## config.mk

```make
export PLATFORM = asap7
export DESIGN_NAME = btn_event
export DESIGN_NICKNAME = d
export VERILOG_FILES = /design/src/rtl/btn_event.sv
export SDC_FILE = /design/constraint.sdc
export NUM_CORES = 1
export LEC_CHECK = 0
export BUFFER_PORTS_ARGS = -buffer_cell BUFx2_ASAP7_75t_R
export CAP_MARGIN = 10
export CORE_MARGIN = 1.2
export CORE_UTILIZATION = 34
export CORNER = BC
export DETAILED_ROUTE_END_ITERATION = 8
export SLEW_MARGIN = 20
export SYNTH_ARGS = -nofsm -noshare
export SYNTH_HDL_FRONTEND = slang
export SYNTH_SLANG_ARGS = --single-unit
```

## constraint.sdc

```tcl
# times in ps, capacitances in fF
create_clock -name CLK_1ms -period 410 [get_ports CLK_1ms]
set_input_delay 82 -clock CLK_1ms [delete_from_list [all_inputs] [get_ports CLK_1ms]]
set_output_delay 82 -clock CLK_1ms [all_outputs]
set_load 0.5 [all_outputs]
```

## src/rtl/btn_event.sv

```systemverilog
// btn_event: two-button press/release/auto-repeat event generator feeding a 4-deep event FIFO.
module btn_event #(
   parameter int HOLD_MS   = 500,
   parameter int REPEAT_MS = 100
) (
   input  logic       CLK_1ms,
   input  logic       RST,
   input  logic [1:0] BTN,
   input  logic       EVT_ACK,
   output logic       EVT_VALID,
   output logic       EVT_BTN,
   output logic [1:0] EVT_TYPE,
   output logic [1:0] HELD,
   output logic       OVF
);
   localparam logic [1:0] S_IDLE  = 2'd0;
   localparam logic [1:0] S_DELAY = 2'd1;
   localparam logic [1:0] S_RPT   = 2'd2;
   localparam logic [1:0] T_PRESS = 2'd0;
   localparam logic [1:0] T_REL   = 2'd1;
   localparam logic [1:0] T_RPT   = 2'd2;
   localparam logic [9:0] HOLD_END = 10'(HOLD_MS - 1);
   localparam logic [9:0] RPT_END  = 10'(REPEAT_MS - 1);
   logic [1:0] btn_q, rise, fall, ev, hld;
   logic [1:0] st_q [2];
   logic [1:0] st_d [2];
   logic [9:0] tmr_q [2];
   logic [9:0] tmr_d [2];
   logic [1:0] ev_type [2];
   logic [2:0] mem_q [4];
   logic [1:0] wr_q, wr_d, rd_q, rd_d;
   logic [2:0] cnt_q, cnt_d, free;
   logic       ovf_q, ovf_d, pop, acc0, acc1;
   assign rise = BTN & ~btn_q;
   assign fall = ~BTN & btn_q;
   // Any state other than DELAY/RPT behaves as IDLE, so a corrupted encoding self-recovers.
   always_comb begin
      for (int i = 0; i < 2; i++) begin
         st_d[i]    = st_q[i];
         tmr_d[i]   = tmr_q[i] + 10'd1;
         ev[i]      = 1'b0;
         ev_type[i] = T_PRESS;
         hld[i]     = (st_q[i] == S_DELAY) || (st_q[i] == S_RPT);
         if (!hld[i]) begin
            st_d[i]  = rise[i] ? S_DELAY : S_IDLE;
            tmr_d[i] = '0;
            ev[i]    = rise[i];
         end else if (fall[i]) begin
            st_d[i]    = S_IDLE;
            tmr_d[i]   = '0;
            ev[i]      = 1'b1;
            ev_type[i] = T_REL;
         end else if (tmr_q[i] == ((st_q[i] == S_DELAY) ? HOLD_END : RPT_END)) begin
            st_d[i]    = S_RPT;
            tmr_d[i]   = '0;
            ev[i]      = 1'b1;
            ev_type[i] = T_RPT;
         end
      end
   end
   // Button 0 claims free space first; a pop this cycle frees a slot for the pushes.
   always_comb begin
      pop   = EVT_VALID & EVT_ACK;
      free  = 3'd4 - cnt_q + {2'b0, pop};
      acc0  = ev[0] && (free != 3'd0);
      acc1  = ev[1] && (free > {2'b0, acc0});
      wr_d  = wr_q + {1'b0, acc0} + {1'b0, acc1};
      rd_d  = rd_q + {1'b0, pop};
      cnt_d = cnt_q + {2'b0, acc0} + {2'b0, acc1} - {2'b0, pop};
      ovf_d = ovf_q | (ev[0] & ~acc0) | (ev[1] & ~acc1);
   end
   always_ff @(posedge CLK_1ms) begin
      if (RST) begin
         btn_q <= 2'b00;
         st_q  <= '{default: S_IDLE};
         tmr_q <= '{default: 10'd0};
         wr_q  <= 2'd0;
         rd_q  <= 2'd0;
         cnt_q <= 3'd0;
         ovf_q <= 1'b0;
      end else begin
         btn_q <= BTN;
         st_q  <= st_d;
         tmr_q <= tmr_d;
         wr_q  <= wr_d;
         rd_q  <= rd_d;
         cnt_q <= cnt_d;
         ovf_q <= ovf_d;
         if (acc0) mem_q[wr_q] <= {1'b0, ev_type[0]};
         if (acc1) mem_q[wr_q + {1'b0, acc0}] <= {1'b1, ev_type[1]};
      end
   end
   assign EVT_VALID           = ~RST & (cnt_q != 3'd0);
   assign {EVT_BTN, EVT_TYPE} = EVT_VALID ? mem_q[rd_q] : 3'd0;
   assign HELD                = RST ? 2'b00 : hld;
   assign OVF                 = ovf_q;
endmodule

```

# Word-level counts from Yosys, hierarchy flattened
# Memory sizes are Yosys's and may differ from the RTL's. A register that Yosys moved wholly into a read port is not among the register bits.
# Cells that the tools add are included.
# word_totals
reg_bits	34
ramBits	12
inputBits	5
out_inout_bits	7
wordCells	83
mem_count	1
# mem_list
name	words	width	rd	rd_clocked_by_memory_dff	wr	line	text
mem_q	4	3	1	1	2	30	logic [2:0] mem_q [4];
# op_classes
n_addsub	10
n_lt_le_gt_ge	1
eq_ne	8
n_mux	31
bitwise_logic	15
n_reduce_logical	8
# ops
cell	n
$mux W2	14
$add A10 B1 Y10 const B	2
$eq A10 B9 Y1	2
$mux W9	2
$mux W1	14
$add A3 B1 Y3	3
$reduce_or A4 Y1	2
$add A2 B1 Y2	3
$ne A3 B2 Y1 const B	2
$reduce_bool A3 Y1	2
$not A1 Y1	5
$and A1 B1 Y1	4
$and A2 B2 Y2	2
$eq A2 B1 Y1 const B	2
$eq A2 B2 Y1 const B	2
$not A2 Y2	2
$gt A3 B1 Y1	1
$mux W3	1
$sub A3 B1 Y3	1
$sub A3 B3 Y3 const A	1
$logic_and A1 B1 Y1	2
$logic_or A1 B1 Y1	2
$or A1 B1 Y1	2

# Depth between registers and ports, before layout
# Gate-level depths: netlist of the first run.
# depth
word_depth	12
depth_mapped	13
mapped_depth_nobuf	12

# Worst setup path after synthesis of the first run
# No wires, ideal clock.
# synth_path
path_kind	input port to flip-flop
from	input port RST
to	register cnt_q[2]
setup_ps	15.0
arrival_ps	308.6
required_ps	395.0
path_slack_ps	86.4
cell_stages	12
path_buffers	1
path_cell_list	BUFx6f AO31x2 NOR3x1 OA31x2 OAI21x1 XNOR2x2 FAx1 INVx1 FAx1 XNOR2x2 XNOR2x2 AND2x2
# synth_between
elab_chain_cells	10
elab_cells_between_ends	11
classes_between	4 x add/sub; 1 x order compare; 3 x bitwise; 3 x reduce/logical
# synth_rtl
item	line	text
start: declaration	7	input logic RST,
$not A1 Y1	93	assign EVT_VALID = ~RST & (cnt_q != 3'd0);
$and A1 B1 Y1	93	
$and A1 B1 Y1	63	pop = EVT_VALID & EVT_ACK;
$add A3 B1 Y3	64	free = 3'd4 - cnt_q + {2'b0, pop};
$reduce_bool A3 Y1	65	acc0 = ev[0] && (free != 3'd0);
$logic_and A1 B1 Y1	65	
$gt A3 B1 Y1	66	acc1 = ev[1] && (free > {2'b0, acc0});
$logic_and A1 B1 Y1	66	
$add A3 B1 Y3	69	cnt_d = cnt_q + {2'b0, acc0} + {2'b0, acc1} - {2'b0, pop};
$sub A3 B1 Y3	69	
end signal: assignment	87	cnt_q <= cnt_d;
end: declaration	32	logic [2:0] cnt_q, cnt_d, free;
# Several ways; a longest one is shown, not always the timed one.
# A chain may end at the register's enable or synchronous reset.

# Worst setup path after layout of the first run
# layout_path
from	register tmr_q[10] (netlist name)
to	register cnt_q[2]
# layout_between
elab_chain_cells	9
elab_cells_between_ends	10
classes_between	3 x add/sub; 1 x order compare; 1 x eq/ne; 3 x mux; 2 x reduce/logical
# layout_rtl
item	line	text
start: declaration	27	logic [9:0] tmr_q [2];
start signal: assignment	84	tmr_q <= tmr_d;
$eq A10 B9 Y1 *	53	end else if (tmr_q[i] == ((st_q[i] == S_DELAY) ? HOLD_END : RPT_END)) begin
$mux W1 *	53	
$mux W1 *	48	end else if (fall[i]) begin
$mux W1 *	44	if (!hld[i]) begin
$logic_and A1 B1 Y1 *	65	
$gt A3 B1 Y1	66	
$logic_and A1 B1 Y1	66	
$add A3 B1 Y3 *	69	
$sub A3 B1 Y3 *	69	
# Every way passes the cells marked *; elsewhere a longest branch is shown, timed or not.

==> out/results.ini, run 1 <==
[cts]
clk-insertion-delay-late_ps = 41
cts_buffers = 5
clockRootBuffer = BUFx2
cts_resized = 0
tritoncts = done
clk_pin_slew_worst_paths_ps = 30
clock_sinks = 46
cts_hold_buf = 0
cts_max_path_buffers = 2
cts_max_level = 2
post_cts.repair.setup_buffers = 0

[yosys]
ys.warnings.count = 1
netlist-cell-type-count = 33
syn_inst = 280
netlist_area_um2 = 36.2
syn_area_per_cell_um2 = 0.129
synth_nets = 287
synth_seq_cells = 46
yosysSeqAreaShare_pct = 37.1

[global_routing]
grt_pass1_vias = 2211
grt_first_pass_wirelength_um = 978
grt_max_degree = 19
grt_overflow = 0
grt_use_total_pct = 4.42

[power]
p_comb_share_pct = 36.7
intPower_mw = 0.371
power.switching_mw = 0.175
p_sw_share_pct = 32.0
p_leak_nw = 23.9
power_frac_seq_pct = 45.5
power_density_nw_per_um2 = 13900
p_clk_share_pct = 17.8
ir_drop_mv = 3.18

[worst_setup_path]
worst_setup_path_start_kind = flip-flop
crit_family = compound AO/OA/AOI/OAI gates
path_class = reg2reg
startpoint = tmr_q[10]
max_stage_delay_ps = 54
required_ps = 443
crit_buf_inv = 1
crit_arrival_ps = 345
path_max_fanout = 10
path_cells = NOR2x1 > AND5x1 > OA211x2 > OA21x2 > OA21x2 > NOR2x1 > FAx1 > INVx1 > FAx1 > XNOR2x2 > XNOR2x2 > AND2x2
critPathSlowestCell = DFFHQNx1
r2r-start = tmr_q[10]
endpoint_kind = flip-flop

[final_layout]
final_cell_mix = DFFHQNx1 (46), INVx1 (28), AND3x1 (26)
drive_gt1_share_pct = 32.5
fin_nets = 298
area_delta_synth_final_pct = 8.30
n_antenna_cell = 0
final_common_cell = DFFHQNx1

[floorplanning]
fp.dieArea_um2 = 162
initial_core_util_pct = 35.3
core-area_um2 = 102
die_width_um = 12.7
die_h_um = 12.7
rows = 37
ioPinCount = 12

[sta]
relSlewSlack_pct = 72.1
fmax_ghz = 3.21
finClkSkew_ps = 3.82
setup_viol = 0
fin_ws_ps = 98.9
worst_pin_slew_ps = 89.3
fin_crit_sh_pct = 75.9
totalNegativeSetupSlack_ps = 0
maxSlewViolCount = 0
final_hold_viol_count = 0
rsz0062_at_grt = no
post-route-min-period_ps = 311

[detailed_routing]
wl_um = 567
wl_per_cell_um = 1.55
viasPerCell = 6.29
drt_iter0_drc = 57
ant_nets = 0
vias = 2302
drc = 0
dr.pass1.iters = 2

[placed_design]
dp_slack_ps = 61.6
port_buffers = 11
dpl.hpwl_um = 434
gp_congestion = 0.529

[min_path]
hp-class = reg2reg
worstHoldStart = mem_q[0][2]

[job]
max_cap_violations = 0

[outcome]
status = completed

[sequential cells by signal (all words and copies together) (netlist names)]
| register | count |
|---|---|
| OVF | 1 |
| btn_q | 2 |
| cnt_q | 3 |
| mem_q | 12 |
| rd_q | 2 |
| st_q | 4 |
| tmr_q | 20 |
| wr_q | 2 |
[metal layers]
metal / GRT usage [%] / routed length, um / vias to the layer above
M7: 0 / 0 / -
M6: 0 / 0 / 0
M5: 1.08 / 11 / 0
M4: 1.24 / 24 / 11
M3: 8.90 / 281 / 71
M2: 10.3 / 249 / 1246
M1: - / - / 974
[area by class of cell]
type	instances	area (um2)
Clock buffer	8	0.787
Sequential cell	46	13.4
Multi-Input combinational cell	198	20.8
Tap cell	74	2.16
Fill cell	500	63.3
Inverter	29	1.28
Timing Repair Buffer	11	0.802
[power by group through the flow]
stage	clock (mW)	combinational, mW	sequential (mW)
after global placement	0	0.200	0.256
after detailed placement	0	0.201	0.256
final	0.0972	0.201	0.249
after CTS	0.0993	0.202	0.249
after global routing	0.103	0.211	0.251
after floorplan	0	0.187	0.251
[cells in the mapped netlist]
library cell	instances	area, um2
AND2x2	18	1.57
AND3x1	26	2.27
AND4x1	5	0.510
AND5x1	1	0.117
AO21x1	9	0.787
AO21x2	2	0.204
AO221x1	4	0.583
AO31x2	2	0.467
AO32x1	3	0.350
AOI211x1	1	0.175
AOI22x1	2	0.292
BUFx2	3	0.219
BUFx3	1	0.0875
BUFx6f	3	0.437
DFFHQNx1	46	13.4
FAx1	2	0.408
INVx1	28	1.22
INVx2	1	0.0583
NAND2x1	25	2.19
NAND3x1	1	0.160
NOR2x1	20	1.75
NOR3x1	1	0.160
OA211x2	11	1.28
OA21x2	15	1.53
OA31x2	2	0.437
OAI21x1	7	0.816
OR2x2	10	0.875
OR3x1	12	1.05
OR3x2	1	0.102
OR4x1	3	0.306
OR5x1	1	0.117
XNOR2x2	8	1.28
XOR2x2	6	0.962
[through the flow]
step	instance area (um2)	hold WS, ps	cells	utilization [%]	power [mW]
global route	39.2	39.3	366	38.3	0.566
finish	39.2	37.7	366	38.3	0.547
floorplan	36.2	35.4	280	-	0.438
global placement	38.4	36.7	358	37.5	0.456
CTS	39.2	38.3	366	38.3	0.550
detailed placement	38.4	36.8	358	37.5	0.457
[kinds of logic after synthesis]
group                      count (synthesis)  share of synthesized area, %
AOI/OAI and AO/OA                         58                          19.1
xor gates and xnor gates                  14                          6.20
adders and majority gates                  2                          1.13
buffers and inverters                     36                          5.60
DFF                                       46                          37.1
and+or+nand+nor                          124                          30.9
[final timing paths]
kind                      end  slack (ps)  depth (start not counted)
setup / recovery     cnt_q[2]          99                         12
hold / removal    mem_q[0][2]          38                          1
setup reg to reg     cnt_q[2]          99                         12
hold reg to reg   mem_q[0][2]          38                          1
Power figures use the tool's default switching activity.
==> run 2, diff against run 1 <==
ABC_AREA = 1   (was default)
clock period = 279 ps   (was 410 ps; I/O delays follow)
==> out/results.ini, run 2 <==
[outcome]
status = completed

[sta]
rsz0062_at_grt = no
final_hold_viol_count = 0  ; unchanged
fin_crit_sh_pct = 92.6  ; +17 points
finClkSkew_ps = 2.91  ; -0.912 ps
fmax_ghz = 3.87  ; +20%
relSlewSlack_pct = 82.6  ; +11 points
totalNegativeSetupSlack_ps = 0  ; unchanged
worst_pin_slew_ps = 55.6  ; -33.8 ps
post-route-min-period_ps = 258  ; -52.8 ps
maxSlewViolCount = 0  ; unchanged
setup_viol = 0  ; unchanged

[final_layout]
n_antenna_cell = 0  ; unchanged
final_cell_mix = INVx1 (66), DFFHQNx1 (46), NAND2x1 (46)
area_delta_synth_final_pct = 11.0
final_common_cell = INVx1
top_register = tmr_q
reg.largest.list = tmr_q x20, mem_q x12, st_q x4
fin_nets = 373  ; +25%
postLayoutCellArea_um2 = 44.3  ; +13%
largest_reg_flops = 20  ; unchanged
drive_gt1_share_pct = 19.1  ; -13 points

[yosys]
syn_area_per_cell_um2 = 0.115  ; -11%
ys.warnings.count = 1  ; unchanged
yosysSeqAreaShare_pct = 33.6  ; -3.5 points
synth_nets = 353  ; +23%
synth_seq_cells = 46  ; unchanged
netlist_area_um2 = 39.9  ; +10%
synth.area.top_cells = DFFHQNx1 (34%), NAND2x1 (10%), NOR2x1 (9.4%)
synth-async-reset-ratio_pct = 0  ; unchanged
netlist-cell-type-count = 26  ; -21%
synth.top_cell.area_share_pct = 33.6  ; -3.5 points
synthTopCellsByCount = INVx1 (66), DFFHQNx1 (46), NAND2x1 (46)
synth.most_common_cell = INVx1
synth_flop_cell = DFFHQNx1
syn_inst = 346  ; +24%
post-synth-top-area-cell = DFFHQNx1

[detailed_routing]
wl_m3_um = 307  ; +9.3%
m4_length_um = 31  ; +29%
viasPerCell = 5.68  ; -9.7%
ant_nets = 0  ; unchanged
dr.pass1.iters = 2  ; unchanged
drt_iter0_drc = 71  ; +25%
wl_um = 603  ; +6.3%
wl_m2_um = 252  ; +1.2%
wl_per_cell_um = 1.36  ; -13%
vias = 2527  ; +9.8%
drc = 0  ; unchanged

[cts]
clockRootBuffer = BUFx4
cts_resized = 0  ; unchanged
post_cts.repair.setup_buffers = 0  ; unchanged
tritoncts = done
clock_sinks = 46  ; unchanged
clk-insertion-delay-late_ps = 43  ; +3 ps
cts_hold_buf = 0  ; unchanged
cts_buffers = 5  ; unchanged
cts_max_level = 2  ; unchanged
cts_max_path_buffers = 2  ; unchanged
clk_pin_slew_worst_paths_ps = 20  ; -10 ps

[worst_setup_path]
path_cells = INVx1 > OAI21x1 > NOR2x1 > OAI21x1 > AOI21x1 > NAND2x2 > BUFx3 > NOR2x2 > XOR2x2 > NOR2x1 > AOI21x1 > NAND2x2
max_stage_delay_ps = 53  ; about the same
crit_family = simple AND/OR/NAND/NOR gates
required_ps = 315  ; -129 ps
worst_setup_path_start_kind = flip-flop
endpoint_kind = flip-flop
path_class = reg2reg
critPathSlowestCell = DFFHQNx1
crit_buf_inv = 2  ; +1
path_max_fanout = 9  ; -1
crit_arrival_ps = 294  ; -50 ps

[floorplanning]
ioPinCount = 12  ; unchanged
die_h_um = 13.2  ; +4.1%
initial_core_util_pct = 35.3  ; -0.041 points
rows = 39  ; +5.4%
core-area_um2 = 113  ; +10%
fp.dieArea_um2 = 175  ; +8.3%
die_width_um = 13.2  ; +4.1%

[placed_design]
place_area_um2 = 43.2  ; +12%
gp_congestion = 0.537  ; +1.5%
port_buffers = 11  ; unchanged
dpl.hpwl_um = 500  ; +15%

[power]
power_density_nw_per_um2 = 19300  ; +38%
intPower_mw = 0.554  ; +49%
power_frac_seq_pct = 42.0  ; -3.5 points
ir_drop_mv = 7.08  ; +120%
p_sw_share_pct = 35.1  ; +3.1 points
power.switching_mw = 0.300  ; +71%
p_clk_share_pct = 21.2  ; +3.4 points
p_leak_nw = 27.1  ; +13%
p_comb_share_pct = 36.9  ; +0.2 points

[min_path]
hp-class = in2reg

[job]
max_cap_violations = 0  ; unchanged

[global_routing]
grt_overflow = 0  ; unchanged
grt_max_degree = 16  ; -3
grt_pass1_vias = 2467  ; +12%
grt_first_pass_wirelength_um = 1070  ; +9.6%
grt_use_total_pct = 4.53  ; +0.10 points

-- run 2: cell count changes in the layout (fill, tap and decap cells not counted), sizes merged, moves of 6 or more --
| cell | delta |
|---|---|
| OR2 | -10 |
| INV | +39 |
| OA211 | -10 |
| AO21 | +18 |
| OR3 | -11 |
| NOR2 | +28 |
| NAND2 | +24 |
| AOI21 | +17 |
| XNOR2 | -6 |
-- run 2: final timing paths --
kind | end | slack (ps) | start | depth (start not counted)
min reg2reg | tmr_q[1] | 45 | tmr_q[1] | 2
min | cnt_q[1] | 24 | RST | 2
max | mem_q[0][1] | 21 | st_q[3] | 12
max reg2reg | mem_q[0][1] | 21 | st_q[3] | 12
-- run 2: kinds of logic (layout without fill, tap and decap cells) --
logic type	after synthesis	after routing	share of synthesized area, %
AND/OR/NAND/NOR	147	147	34.8
buffers and inverters	70	91	7.93
XOR/XNOR	10	10	4.05
adder cells (fa/ha/maj)	2	2	1.02
flip-flops	46	46	33.6
AO/OA/AOI/OAI	71	71	18.6
-- run 2: final cells by class --
cell class / instances / area [um2]
Tap cell: 78 / 2.27
Clock inverter: 1 / 0.0729
Multi-Input combinational cell: 230 / 23.3
Clock buffer: 7 / 1.02
Timing Repair Buffer: 16 / 1.24
Inverter: 67 / 2.95
Sequential cell: 46 / 13.4
Fill cell: 562 / 68.8
-- run 2: metal layers --
layer	global-route usage [%]	share of wire [%]	vias to the layer above
M7	0	0	-
M6	0	0	0
M5	1.12	1.8	0
M4	1.49	5.1	11
M3	9.24	51	63
M2	10.1	42	1338
M1	-	-	1115
-- run 2: worst register-to-register path, stage by stage, from the launching register on --
cell,delay (ps)
DFFHQNx1,53
INVx1,15
OAI21x1,15
NOR2x1,12
OAI21x1,14
AOI21x1,17
NAND2x2,13
BUFx3,22
NOR2x2,19
XOR2x2,35
NOR2x1,15
AOI21x1,12
NAND2x2,10
-- run 2: power groups by stage --
| stage | sequential [mW] | combinational [mW] | clock [mW] |
|---|---|---|---|
| 2_1_floorplan | 0.361 | 0.284 | 0 |
| 3_3_place_gp | 0.369 | 0.316 | 0 |
| 3_5_place_dp | 0.369 | 0.316 | 0 |
| 4_1_cts | 0.359 | 0.317 | 0.185 |
| 5_1_grt | 0.361 | 0.331 | 0.190 |
| 6_report | 0.358 | 0.315 | 0.181 |
-- run 2: per-stage QoR --
step | hold slack (ps) | instances | util, % | setup WS [ps] | power, mW
floorplan | 43.0 | 346 | - | 12.3 | 0.645
global placement | 44.3 | 437 | 38.2 | 13.4 | 0.685
detailed placement | 44.3 | 437 | 38.2 | 11.1 | 0.685
CTS | 23.3 | 445 | 39.2 | 19.8 | 0.860
global route | 23.1 | 445 | 39.2 | 7.25 | 0.883
finish | 24.4 | 445 | 39.2 | 20.6 | 0.853
